===== src/rtl/div_dispatch.sv =====
// Request buffer plus round-robin dispatcher feeding a four-core divider.
// Optional feature: define DIV_DISPATCH_ZERO_FILTER_EN to drop divide-by-zero requests.
module div_dispatch #(
    parameter int unsigned BUF_DEPTH = 2,
    parameter int unsigned RR_START  = 0
) (
    input  logic        clk,
    input  logic        rst,
    input  logic        req_valid,
    input  logic [5:0]  req_dividend,
    input  logic [3:0]  req_divisor,
    output logic        req_ready,
    input  logic [3:0]  core_full,
    output logic [11:0] instruction,
    output logic        wr_en,
    output logic        busy,
    output logic        err_div0,
    output logic [7:0]  issued_count
);

    localparam int unsigned PtrW = (BUF_DEPTH > 1) ? $clog2(BUF_DEPTH) : 1;

    typedef enum logic [1:0] {StIdle, StSelect, StIssue, StStall} state_e;

    state_e          state_q, state_d;
    logic [9:0]      mem_q [BUF_DEPTH];
    logic [PtrW-1:0] wr_ptr_q, rd_ptr_q;
    logic [PtrW:0]   cnt_q, cnt_d;
    logic [1:0]      rr_ptr_q, rr_ptr_d, target_q, target_d, pick, idx;
    logic [11:0]     instr_q;
    logic [7:0]      count_q;
    logic [9:0]      head;
    logic            found, push, pop, leave, zero_head, empty, err_q, err_set, wr_en_c;

    assign head      = mem_q[rd_ptr_q];
    assign empty     = (cnt_q == '0);
    // Ready is forced low while reset is held so nothing is accepted into a cleared buffer.
    assign req_ready = rst & (cnt_q != (PtrW+1)'(BUF_DEPTH));
    assign push      = req_valid & req_ready;

`ifdef DIV_DISPATCH_ZERO_FILTER_EN
    assign zero_head = (head[3:0] == 4'd0);
`else
    assign zero_head = 1'b0;
`endif

    // Lowest offset from rr_ptr_q wins, hence the descending scan.
    always_comb begin
        found = 1'b0;
        pick  = rr_ptr_q;
        idx   = rr_ptr_q;
        for (int i = 3; i >= 0; i--) begin
            idx = rr_ptr_q + 2'(i);
            if (!core_full[idx]) begin
                found = 1'b1;
                pick  = idx;
            end
        end
    end

    always_comb begin
        state_d  = state_q;
        target_d = target_q;
        rr_ptr_d = rr_ptr_q;
        pop      = 1'b0;
        wr_en_c  = 1'b0;
        leave    = 1'b0;
        err_set  = 1'b0;
        unique case (state_q)
            StIdle: begin
                if (!empty) state_d = StSelect;
            end
            StSelect, StStall: begin
                if (empty) begin
                    state_d = StIdle;
                end else if (state_q == StSelect && zero_head) begin
                    pop     = 1'b1;
                    err_set = 1'b1;
                    leave   = 1'b1;
                end else if (found) begin
                    target_d = pick;
                    state_d  = StIssue;
                end else begin
                    state_d = StStall;
                end
            end
            StIssue: begin
                if (!core_full[target_q]) begin
                    wr_en_c  = 1'b1;
                    pop      = 1'b1;
                    rr_ptr_d = target_q + 2'd1;
                    leave    = 1'b1;
                end else begin
                    state_d = StSelect;
                end
            end
            default: state_d = StIdle;
        endcase
        cnt_d = cnt_q + (PtrW+1)'(push) - (PtrW+1)'(pop);
        // A same-cycle push keeps the pipeline in SELECT instead of bouncing through IDLE.
        if (leave) state_d = (cnt_d != '0) ? StSelect : StIdle;
    end

    always_ff @(posedge clk or negedge rst) begin
        if (!rst) begin
            state_q  <= StIdle;
            target_q <= 2'(RR_START);
            rr_ptr_q <= 2'(RR_START);
            wr_ptr_q <= '0;
            rd_ptr_q <= '0;
            cnt_q    <= '0;
            instr_q  <= '0;
            count_q  <= '0;
            err_q    <= 1'b0;
        end else begin
            state_q  <= state_d;
            target_q <= target_d;
            rr_ptr_q <= rr_ptr_d;
            cnt_q    <= cnt_d;
            if (push) wr_ptr_q <= wr_ptr_q + PtrW'(1);
            if (pop)  rd_ptr_q <= rd_ptr_q + PtrW'(1);
            if (wr_en_c) begin
                instr_q <= {target_q, head};
                count_q <= count_q + 8'd1;
            end
            if (err_set) err_q <= 1'b1;
        end
    end

    always_ff @(posedge clk) begin
        if (push) mem_q[wr_ptr_q] <= {req_dividend, req_divisor};
    end

    assign wr_en        = wr_en_c;
    assign instruction  = wr_en_c ? {target_q, head} : instr_q;
    assign busy         = !empty || (state_q != StIdle);
    assign err_div0     = err_q;
    assign issued_count = count_q;

endmodule

===== config.mk =====
export PLATFORM = ihp-sg13g2
export DESIGN_NAME = div_dispatch
export DESIGN_NICKNAME = d
export VERILOG_FILES = /design/src/rtl/div_dispatch.sv
export SDC_FILE = /design/constraint.sdc
export NUM_CORES = 1
export LEC_CHECK = 0
export ABC_AREA = 1
export BUFFER_PORTS_ARGS = -buffer_cell sg13g2_buf_1
export CAP_MARGIN = 20
export CELL_PAD_IN_SITES_DETAIL_PLACEMENT = 0
export CELL_PAD_IN_SITES_GLOBAL_PLACEMENT = 1
export CORE_MARGIN = 24
export CORE_UTILIZATION = 40
export DETAILED_ROUTE_END_ITERATION = 7
export PLACE_DENSITY_LB_ADDON = 0.1
export SLEW_MARGIN = 20
export SYNTH_ARGS = -nofsm -noshare
export SYNTH_HDL_FRONTEND = slang
export SYNTH_SLANG_ARGS = --single-unit
export TNS_END_PERCENT = 30

===== constraint.sdc =====
create_clock -name clk -period 1.1 [get_ports clk]
set_input_delay 0.165 -clock clk [delete_from_list [all_inputs] [get_ports clk]]
set_output_delay 0.165 -clock clk [all_outputs]
set_load 0.02 [all_outputs]

==> results of run 1 <==
## stage by stage
| step | cell area (sq um) | hold WS (ps) | power [mW] | setup WS (ps) | utilization, % |
|---|---|---|---|---|---|
| floorplan | 4503 | 260.3 | 5.361 | 3.165 | - |
| global placement | 5204 | 271.5 | 6.228 | -68.42 | 50.83 |
| detailed placement | 5204 | 274.0 | 6.260 | -77.55 | 50.83 |
| CTS | 5559 | 101.3 | 7.229 | -256.8 | 54.31 |
| global route | 5717 | 89.65 | 7.879 | -401.2 | 55.85 |
| finish | 5717 | 113.8 | 7.340 | -276.2 | 55.85 |
## worst max-delay path: stages (launching register included)
cell      delay [ps]
dfrbpq_1         190
inv_2             30
nand2_1           80
inv_2             50
nand3_1          140
buf_8            130
buf_2             80
o21ai_1          130
buf_2            150
## final timing paths
path	cells past startpoint	end	start
worst max-delay path	8	instruction[8]	state_q[0]$_DFFE_PN0P_
worst min-delay path	3	mem_q[1][2]$_DFFE_PP_	req_divisor[2]
worst max register to register	14	instr_q[10]$_DFF_PN0_	state_q[0]$_DFFE_PN0P_
worst min register to register	1	issued_count[7]$_DFFE_PN0P_	issued_count[7]$_DFFE_PN0P_
max in group asynchronous	3	rr_ptr_q[1]$_DFFE_PN0P_	rst
min in group asynchronous	2	issued_count[3]$_DFFE_PN0P_	rst
## cell usage after synthesis
master and number:
a21o_1 1, buf_1 7, nand3b_1 1, tielo 1, xnor2_1 10, buf_2 4, a21oi_1 11, xor2_1 3
nor2b_2 1, dfrbpq_1 50, o21ai_1 46, nor2_2 1, nor2b_1 4, and2_1 1, nand2b_1 11, nand3_1 7
nor2_1 14, buf_8 1, inv_1 27, inv_2 3, nand2_2 2, nand2_1 72, tiehi 1
## report_power, final
part | switching, mW | total, mW | internal, mW
registers | 0.266 | 3.80 | 3.53
logic | 1.49 | 2.82 | 1.33
clock network | 0.397 | 0.715 | 0.318
## repair_timing
item | in CTS | in global routing
pin swaps | 3 | 6
setup buffers | 15 | 8
gates resized for setup | 25 | 18
hold buffers | 0 | 0
setup endpoints to repair | 20 | 42
## cell type report
cell class,count,area share (%)
Timing Repair Buffer,117,19.14
Sequential cell,50,42.91
Tie cell,21,2.666
Inverter,30,3.047
Clock buffer,9,2.285
Clock inverter,6,0.5712
Multi-Input combinational cell,185,29.39
## cells by family (layout without fill, tap and decap cells)
kind of cell              count (synthesis)  after routing  synth area share [%]
and+or+nand+nor                         114            114                 20.47
AOI/OAI and AO/OA                        58             58                 12.17
buffers and inverters                    42            162                 6.419
DFF                                      50             50                 56.27
xor gates and xnor gates                 13             13                 4.335
other                                     2             21                0.3335
## registers in the layout, indices dropped and copies added, names as in the netlist
register      flops
state_q           2
cnt_q             2
wr_ptr_q          1
rr_ptr_q          2
issued_count      8
target_q          2
mem_q            20
rd_ptr_q          1
instr_q          12
## layer usage
metal,vias to the layer above,GRT usage [%]
Metal1,1170,-
Metal2,842,11.85
Metal3,8,7.703
Metal4,0,0
Metal5,-,0
==> flow_metrics.py, run 1 <==
metrics = {
    "status": {
        "status": "complete, but fails checks",
        "violations": "negative setup slack",
    },
    "job": {
        "cap_violations": 0,
    },
    "routing": {
        "route.metal3.wl_microns": 3467,
        "via_count": 2020,
        "firstDrtPassIters": 4,
        "first_iter_violations": 43,
        "wl_metal2_microns": 4341,
        "viasPerCell": 4.833,
        "ant_nets": 0,
        "post_drt_wl_per_cell_microns": 18.76,
        "routed_wl_microns": 7843,
        "drcViolationCount": 0,
        "wl_metal4_microns": 34,
        "top_layer": "Metal4",
    },
    "setup_path": {
        "cp-end-kind": "output pin",
        "crit_type": "reg2out",
        "cp.required_ps": 940,
        "cp.arrival_ps": 1210,
        "critPathLaunchType": "register",
        "path_max_fanout": 7,
        "r2r_setup_slack_ps": -200,
    },
    "power_and_ir_drop": {
        "p_leak_nw": 310.4,
        "powerDensity_nw_per_um2": 1284,
        "peakVddDrop_v": 0.01151,
    },
    "placement": {
        "dpl.hpwl_microns": 6175,
        "port_buffers": 39,
        "post-place-cells": 380,
        "gp_congestion": 0.4881,
    },
    "global_routing": {
        "overflow": 0,
        "grt_pass1_wl_microns": 12690,
        "antenna_found_initial": 0,
        "grt.total_usage_pct": 4.775,
        "grt_max_degree": 9,
        "grt_pass1_vias": 2157,
    },
    "clock_network": {
        "h-tree-depth": 3,
        "cts.path.max_buffers": 2,
        "clkSlewWorstSetupHoldPaths_ps": 50,
        "clock_latency_ps": 230,
        "cts_buffers": 9,
        "cts_root_buf": "buf_4",
        "cts.sinks": 50,
        "cts_tree": "built",
    },
    "logic_synthesis": {
        "yosys-top-cells-area": "dfrbpq_1 (56%), nand2_1 (12%), o21ai_1 (9.6%), inv_1 (3.4%), xnor2_1 (3.3%)",
        "yosysUniqueCellTypes": 23,
        "syn_area_sq_um": 4353,
        "yosysTopAreaCell": "dfrbpq_1",
        "netlist.area_leader.share_pct": 56.27,
        "ys_ff_latch": 50,
        "synth_cells": 279,
        "yosysWarnings": 1,
        "ys_seq_area_share_pct": 56.27,
        "postSynthAreaPerCell_sq_um": 15.60,
    },
    "final_layout": {
        "diodes": 0,
        "stdcell_count": 418,
        "final_common_cell": "buf_1",
        "n_fill_cell": 595,
        "drive_above_1_share_pct": 16.75,
        "nNetsFinal": 431,
        "mostFrequentLayoutCells": "buf_1 (84), nand2_1 (62), dfrbpq_1 (48), o21ai_1 (46), inv_1 (32)",
        "multi_input_comb_area_sq_um": 1680,
        "layout-area-overhead-vs-synth_pct": 31.35,
        "seq_area_sq_um": 2453,
    },
    "timing": {
        "finalSetupViolations": 22,
        "finalClockSkew_ps": 3.729,
        "drv_fanout": 0,
        "relSlewSlack_pct": 90.44,
        "period_share_pct": 125.1,
        "final_hold_viol_count": 0,
        "fin_ws_ps": -276.2,
        "drv_slew": 0,
        "tightestPinTransition_ps": 239.8,
        "final.setup.tns_ps": -3612,
        "fmax_ghz": 0.7266,
        "fin_crit_ps": 1376,
        "rsz0062_at_grt": "yes",
    },
    "die": {
        "die_h_microns": 152.3,
        "rows": 26,
        "dieArea_sq_um": 23200,
        "ioPinCount": 41,
        "fp.dieW_microns": 152.3,
        "core_area_sq_um": 10240,
        "num_tap_cells": 0,
        "initial_core_util_pct": 42.52,
    },
    "worst_hold_path": {
        "hp-class": "in2reg",
    },
}
Power figures use the tool's default switching activity.
==> run 2, diff against run 1 <==
--- a/config.mk
+++ b/config.mk
@@ -5,13 +5,12 @@
 export SDC_FILE = /design/constraint.sdc
 export NUM_CORES = 1
 export LEC_CHECK = 0
-export ABC_AREA = 1
 export BUFFER_PORTS_ARGS = -buffer_cell sg13g2_buf_1
 export CAP_MARGIN = 20
 export CELL_PAD_IN_SITES_DETAIL_PLACEMENT = 0
 export CELL_PAD_IN_SITES_GLOBAL_PLACEMENT = 1
 export CORE_MARGIN = 24
-export CORE_UTILIZATION = 40
+export CORE_UTILIZATION = 41
 export DETAILED_ROUTE_END_ITERATION = 7
 export PLACE_DENSITY_LB_ADDON = 0.1
 export SLEW_MARGIN = 20
==> run 2 against run 1 <==
  * The run still ends with negative setup slack unresolved
  * Worst hold slack improved by 14 ps
  * Sequential power increased by 2%
  * Core utilization decreased by 2.5 points
  * Worst setup slack improved by 30 ps
  * First-iteration DRC count increased by 70%
  * Critical path depth decreased by 2
  * Global-route usage decreased by 0.27 points
  * Highest routed layer unchanged
==> flow_metrics.py, run 2 <==
metrics = {
    "job": {
        "cap_violations": 0,
    },
    "status": {
        "status": "complete, but fails checks",
        "violations": "negative setup slack",
    },
    "clock_network": {
        "clock_latency_ps": 230,
        "cts_root_buf": "buf_4",
        "h-tree-depth": 3,
        "cts_buffers": 9,
        "cts_tree": "built",
        "cts.path.max_buffers": 2,
        "cts.sinks": 50,
        "clkSlewWorstSetupHoldPaths_ps": 50,
    },
    "logic_synthesis": {
        "yosys-top-cells-area": "dfrbpq_1 (60%), mux2_1 (12%), o21ai_1 (3.8%), nor2b_1 (3.3%), xnor2_1 (3.2%)",
        "yosysTopAreaCell": "dfrbpq_1",
        "synth-compound-area-share_pct": 7.731,
        "postSynthAreaPerCell_sq_um": 20.63,
        "netlist.area_leader.share_pct": 59.66,
        "ys_ff_latch": 50,
        "synth.most_common_cell": "dfrbpq_1",
        "synth-simple-area-share_pct": 12.73,
        "synth_cells": 199,
        "synth_comb_area_leader": "simple AND/OR/NAND/NOR gates",
        "netlist_top_cells_count": "dfrbpq_1 (50), mux2_1 (27), o21ai_1 (17)",
        "synth.mux.area_fraction_pct": 11.93,
        "synth_ff_type": "dfrbpq_1",
        "ys_seq_area_share_pct": 59.66,
        "syn_area_sq_um": 4106,
        "yosysWarnings": 1,
        "yosysUniqueCellTypes": 27,
        "synth_xor_area_share_pct": 4.949,
    },
    "global_routing": {
        "grt_max_degree": 9,
        "grt.total_usage_pct": 4.508,
        "grt_pass1_wl_microns": 10790,
        "antenna_found_initial": 0,
        "overflow": 0,
        "grt_pass1_vias": 1766,
    },
    "power_and_ir_drop": {
        "combPwrFrac_pct": 31.0,
        "p_int_mw": 4.960,
        "peakVddDrop_v": 0.01109,
        "p_seq_share_pct": 58.4,
        "p_switching_mw": 1.661,
        "clkPwrFrac_pct": 10.7,
        "powerDensity_nw_per_um2": 1317,
        "switching_share_pct": 25.09,
        "p_leak_nw": 301.5,
    },
    "setup_path": {
        "cp-end-kind": "output pin",
        "crit_type": "reg2out",
        "cp.required_ps": 940,
        "path_max_fanout": 6,
        "cp.arrival_ps": 1180,
        "critPathLaunchType": "register",
    },
    "routing": {
        "via_count": 1589,
        "routed_wl_microns": 6719,
        "first_iter_violations": 73,
        "post_drt_wl_per_cell_microns": 21.89,
        "ant_nets": 0,
        "viasPerCell": 5.176,
        "firstDrtPassIters": 4,
        "drcViolationCount": 0,
    },
    "timing": {
        "tightestPinTransition_ps": 222.1,
        "period_share_pct": 122.4,
        "relSlewSlack_pct": 91.14,
        "fmax_ghz": 0.7430,
        "final_hold_viol_count": 0,
        "fin_ws_ps": -245.9,
        "finalSetupViolations": 18,
        "drv_fanout": 0,
        "fin_crit_ps": 1346,
        "finalClockSkew_ps": 4.790,
        "drv_slew": 0,
        "rsz0062_at_grt": "yes",
    },
    "final_layout": {
        "final_common_cell": "buf_1",
        "nNetsFinal": 320,
        "n_fill_cell": 537,
        "drive_above_1_share_pct": 12.70,
        "mostFrequentLayoutCells": "buf_1 (58), dfrbpq_1 (49), mux2_1 (27), tiehi (20), buf_2 (18)",
        "stdcell_area_sq_um": 5030,
        "stdcell_count": 307,
        "top_register": "mem_q",
        "largest_register_ffs": 20,
        "layout-area-overhead-vs-synth_pct": 22.49,
        "diodes": 0,
    },
    "die": {
        "dieArea_sq_um": 21920,
        "rows": 25,
        "initial_core_util_pct": 43.52,
        "die_h_microns": 148.1,
        "fp.dieW_microns": 148.1,
        "ioPinCount": 41,
        "core_area_sq_um": 9435,
        "num_tap_cells": 0,
    },
    "worst_hold_path": {
        "hp-class": "in2reg",
    },
    "placement": {
        "post-place-cells": 285,
        "gp_congestion": 0.5157,
        "port_buffers": 39,
        "place_ws_ps": -75.92,
        "placed_area_sq_um": 4756,
        "dpl.hpwl_microns": 5301,
    },
}
-- run 2: cell families after synthesis --
logic type	Yosys count
buffers and inverters	13
XOR/XNOR	14
multiplexers	27
AND/OR/NAND/NOR	59
other	2
flip-flops	50
AO/OA/AOI/OAI	34
-- run 2: repair_timing --
item,in CTS,in global routing
endpoints found under the setup margin,14,30
gates resized for setup,16,3
hold buffers,0,0
setup buffers,5,2
cloned,0,0
pin swaps,4,3
-- run 2: power groups by stage --
stage	Sequential, mW	Clock, mW	Combinational, mW
2_1_floorplan	3.89	0	1.31
3_3_place_gp	3.90	0	1.92
3_5_place_dp	3.91	0	1.94
4_1_cts	3.88	0.740	2.07
5_1_grt	3.95	0.813	2.29
6_report	3.86	0.706	2.05
-- run 2: cell type report --
class | instances | area, sq um | area share [%]
Clock buffer | 9 | 130.6 | 2.597
Clock inverter | 6 | 32.66 | 0.6494
Inverter | 5 | 32.66 | 0.6494
Multi-Input combinational cell | 134 | 1540 | 30.63
Sequential cell | 50 | 2451 | 48.74
Tie cell | 21 | 152.4 | 3.030
Timing Repair Buffer | 82 | 689.5 | 13.71
-- run 2: metrics by stage --
stage          utilization (%)  power [mW]  setup TNS, ps  hold slack, ps
2_1_floorplan                -       5.201         -274.6           262.0
3_3_place_gp             50.40       5.818         -529.9           268.1
3_5_place_dp             50.40       5.849         -690.6           274.2
4_1_cts                  53.00       6.684          -3292           113.6
5_1_grt                  53.31       7.050          -5412           105.4
6_report                 53.31       6.621          -3095           127.6
-- run 2: path summary, 6_finish.rpt --
kind	slack, ps	cells after the start	endpoint	startpoint
min in group asynchronous	310	2	issued_count[5]$_DFFE_PN0P_	rst
hold / removal	130	2	mem_q[1][9]$_DFFE_PP_	req_dividend[5]
setup / recovery	-250	6	instruction[5]	target_q[0]$_DFFE_PN0P_
setup reg to reg	-60	8	issued_count[4]$_DFFE_PN0P_	target_q[0]$_DFFE_PN0P_
max in group asynchronous	420	3	rr_ptr_q[1]$_DFFE_PN0P_	rst
hold reg to reg	290	1	issued_count[7]$_DFFE_PN0P_	issued_count[7]$_DFFE_PN0P_
-- run 2: critical path: stages (launching register included) --
cell and delay [ps]:
dfrbpq_2 210, mux2_1 180, nor3_2 100, nor2_2 100, buf_2 110, o21ai_1 120, buf_2 140
-- run 2: per-layer routing --
layer	part of all wire (%)	vias to the layer above	routed length (microns)	track usage (%)
Metal5	0	-	0	0
Metal4	1.0	0	68	0
Metal3	46	15	3072	7.454
Metal2	53	667	3578	10.96
Metal1	-	907	-	-
==> run 3, diff against run 2 <==
--- a/config.mk
+++ b/config.mk
@@ -9,10 +9,10 @@
 export CAP_MARGIN = 20
 export CELL_PAD_IN_SITES_DETAIL_PLACEMENT = 0
 export CELL_PAD_IN_SITES_GLOBAL_PLACEMENT = 1
-export CORE_MARGIN = 24
 export CORE_UTILIZATION = 41
 export DETAILED_ROUTE_END_ITERATION = 7
 export PLACE_DENSITY_LB_ADDON = 0.1
+export SETUP_SLACK_MARGIN = 0.2
 export SLEW_MARGIN = 20
 export SYNTH_ARGS = -nofsm -noshare
 export SYNTH_HDL_FRONTEND = slang
==> run 3 against run 2 <==
  * The flow still finishes with violations (negative setup slack)
  * Core utilization is 0.092 points higher
  * Die area down 17%
  * Sequential power about the same
  * Design area is 3.7% higher
  * Register-to-register slack got worse by 20 ps
  * Sequential share of layout area decreased by 1.7 points
  * Count of clock-buffer cells in the layout unchanged
  * Global-route usage rose by 0.82 points
  * Power increased by 3.6%
  * Clock skew fell by 2.2 ps
  * Critical endpoint is now instruction[10]
==> flow_metrics.py, run 3 (synthesized netlist as in run 2, its figures left out) <==
metrics = {
    "timing": {
        "fin_ws_ps": -252.4,
        "fin_crit_ps": 1352,
        "rsz0062_at_grt": "yes",
        "period_share_pct": 122.9,
        "relSlewSlack_pct": 90.74,
        "finalClockSkew_ps": 2.615,
        "drv_fanout": 0,
        "tightestPinTransition_ps": 232.3,
        "hold-worst-slack_ps": 127.5,
        "finalSetupViolations": 23,
        "final_hold_viol_count": 0,
        "drv_slew": 0,
        "fmax_ghz": 0.7394,
    },
    "routing": {
        "first_iter_violations": 82,
        "post_drt_wl_per_cell_microns": 22.02,
        "routed_wl_microns": 6650,
        "firstDrtPassIters": 4,
        "viasPerCell": 5.341,
        "drcViolationCount": 0,
        "ant_nets": 0,
        "via_count": 1613,
    },
    "final_layout": {
        "drive_above_1_share_pct": 17.22,
        "diodes": 0,
        "fin_util_pct": 53.40,
        "layout-area-overhead-vs-synth_pct": 27.00,
        "mostFrequentLayoutCells": "dfrbpq_1 (48), buf_1 (48), mux2_1 (27), tiehi (20), o21ai_1 (17)",
        "nNetsFinal": 315,
        "top_register": "mem_q",
        "largest_register_ffs": 20,
    },
    "setup_path": {
        "cp.buffers_inverters": 2,
        "cp.required_ps": 940,
        "cp_slowest_cell": "dfrbpq_2",
        "crit_type": "reg2out",
        "worstPathCellList": "mux2_1 > nor3_2 > nor2_2 > buf_2 > mux2_1 > buf_2",
        "critPathTopFamily": "multiplexers",
        "cp.arrival_ps": 1190,
        "cp-end-kind": "output pin",
        "path_max_fanout": 5,
        "slowest_delay_ps": 200,
        "critPathLaunchType": "register",
    },
    "die": {
        "fp.dieW_microns": 135.1,
        "die_h_microns": 135.1,
        "dieArea_sq_um": 18240,
        "num_tap_cells": 0,
        "rows": 26,
        "ioPinCount": 41,
        "initial_core_util_pct": 42.05,
        "core_area_sq_um": 9765,
    },
    "status": {
        "status": "complete, but fails checks",
        "violations": "negative setup slack",
    },
    "clock_network": {
        "cts.path.max_buffers": 2,
        "cts_root_buf": "buf_4",
        "h-tree-depth": 3,
        "clock_latency_ps": 230,
        "clkSlewWorstSetupHoldPaths_ps": 50,
        "cts_buffers": 9,
        "cts.sinks": 50,
        "cts_tree": "built",
    },
    "global_routing": {
        "grt_max_degree": 9,
        "grt_pass1_wl_microns": 10610,
        "grt.total_usage_pct": 5.331,
        "antenna_found_initial": 0,
        "overflow": 0,
        "grt_pass1_vias": 1758,
    },
    "power_and_ir_drop": {
        "p_leak_nw": 314.9,
        "powerDensity_nw_per_um2": 1315,
        "peakVddDrop_v": 0.01123,
    },
    "placement": {
        "place_ws_ps": -76.75,
        "gp_congestion": 0.4713,
        "dpl.hpwl_microns": 5086,
        "port_buffers": 39,
    },
    "job": {
        "cap_violations": 0,
    },
    "worst_hold_path": {
        "hp-class": "in2reg",
    },
}
==> run 3: changes by cell type in the layout (fill, tap and decap cells not counted), moves of 2 or more <==
cell and delta:
nor2b_1 -2, nand2_2 +4, buf_2 -4, nand2_1 -4, buf_1 -10, buf_8 +11, nor2b_2 +2, buf_4 -3
==> run 3: final cells by class <==
cell class,instances,area [sq um]
multi-input cells,134,1564
clock inverters,6,32.66
tie cells,21,152.4
flip-flops and latches,50,2453
repair buffers,77,841.9
clock buffers,9,130.6
fillers,558,4551
inverters,5,39.92
==> run 3: routing by layer <==
layer | track usage [%] | routed length, microns
Metal5 | 0 | 0
Metal4 | 0 | 39
Metal3 | 8.610 | 2924
Metal2 | 13.23 | 3686
==> run 3: timing repair <==
| action | CTS | global route |
|---|---|---|
| setup endpoints to repair | 58 | 63 |
| pin swaps | 5 | 6 |
| hold buffers | 0 | 0 |
| setup buffers | 1 | 3 |
| endpoints found under the hold margin | 0 | 0 |
| gates resized for setup | 31 | 14 |
==> run 3: path summary, 6_finish.rpt <==
check	end	slack, ps	cells past startpoint	start
worst max-delay path	instruction[10]	-250	6	target_q[0]$_DFFE_PN0P_
worst min-delay path	mem_q[0][0]$_DFFE_PP_	130	2	req_divisor[0]
worst min register to register	issued_count[7]$_DFFE_PN0P_	280	1	issued_count[7]$_DFFE_PN0P_
max in group asynchronous	target_q[0]$_DFFE_PN0P_	340	4	rst
min in group asynchronous	instr_q[0]$_DFF_PN0_	420	3	rst
worst max register to register	state_q[0]$_DFFE_PN0P_	-80	9	target_q[0]$_DFFE_PN0P_
==> run 3: report_power, final <==
part           internal (mW)  switching [mW]
sequential              3.58           0.300
clock                  0.318           0.399
combinational           1.25            1.01
==> run 3: metrics by stage <==
stage / std cells / TNS, ps / cell area [sq um] / power, mW
2_1_floorplan: 218 / -274.6 / 4264 / 5.201
3_3_place_gp: 283 / -173.2 / 4777 / 5.865
3_5_place_dp: 283 / -300.3 / 4777 / 5.879
4_1_cts: 299 / -3405 / 5091 / 6.779
5_1_grt: 302 / -5583 / 5215 / 7.261
6_report: 302 / -3347 / 5215 / 6.857
==> run 3: worst reg2reg max path, stage delays in order, from the launching register on <==
cell	delay, ps
dfrbpq_2	200
mux2_1	150
nor3_2	50
nor2_2	140
buf_8	130
buf_8	80
inv_8	30
buf_8	80
buf_16	70
a221oi_1	120
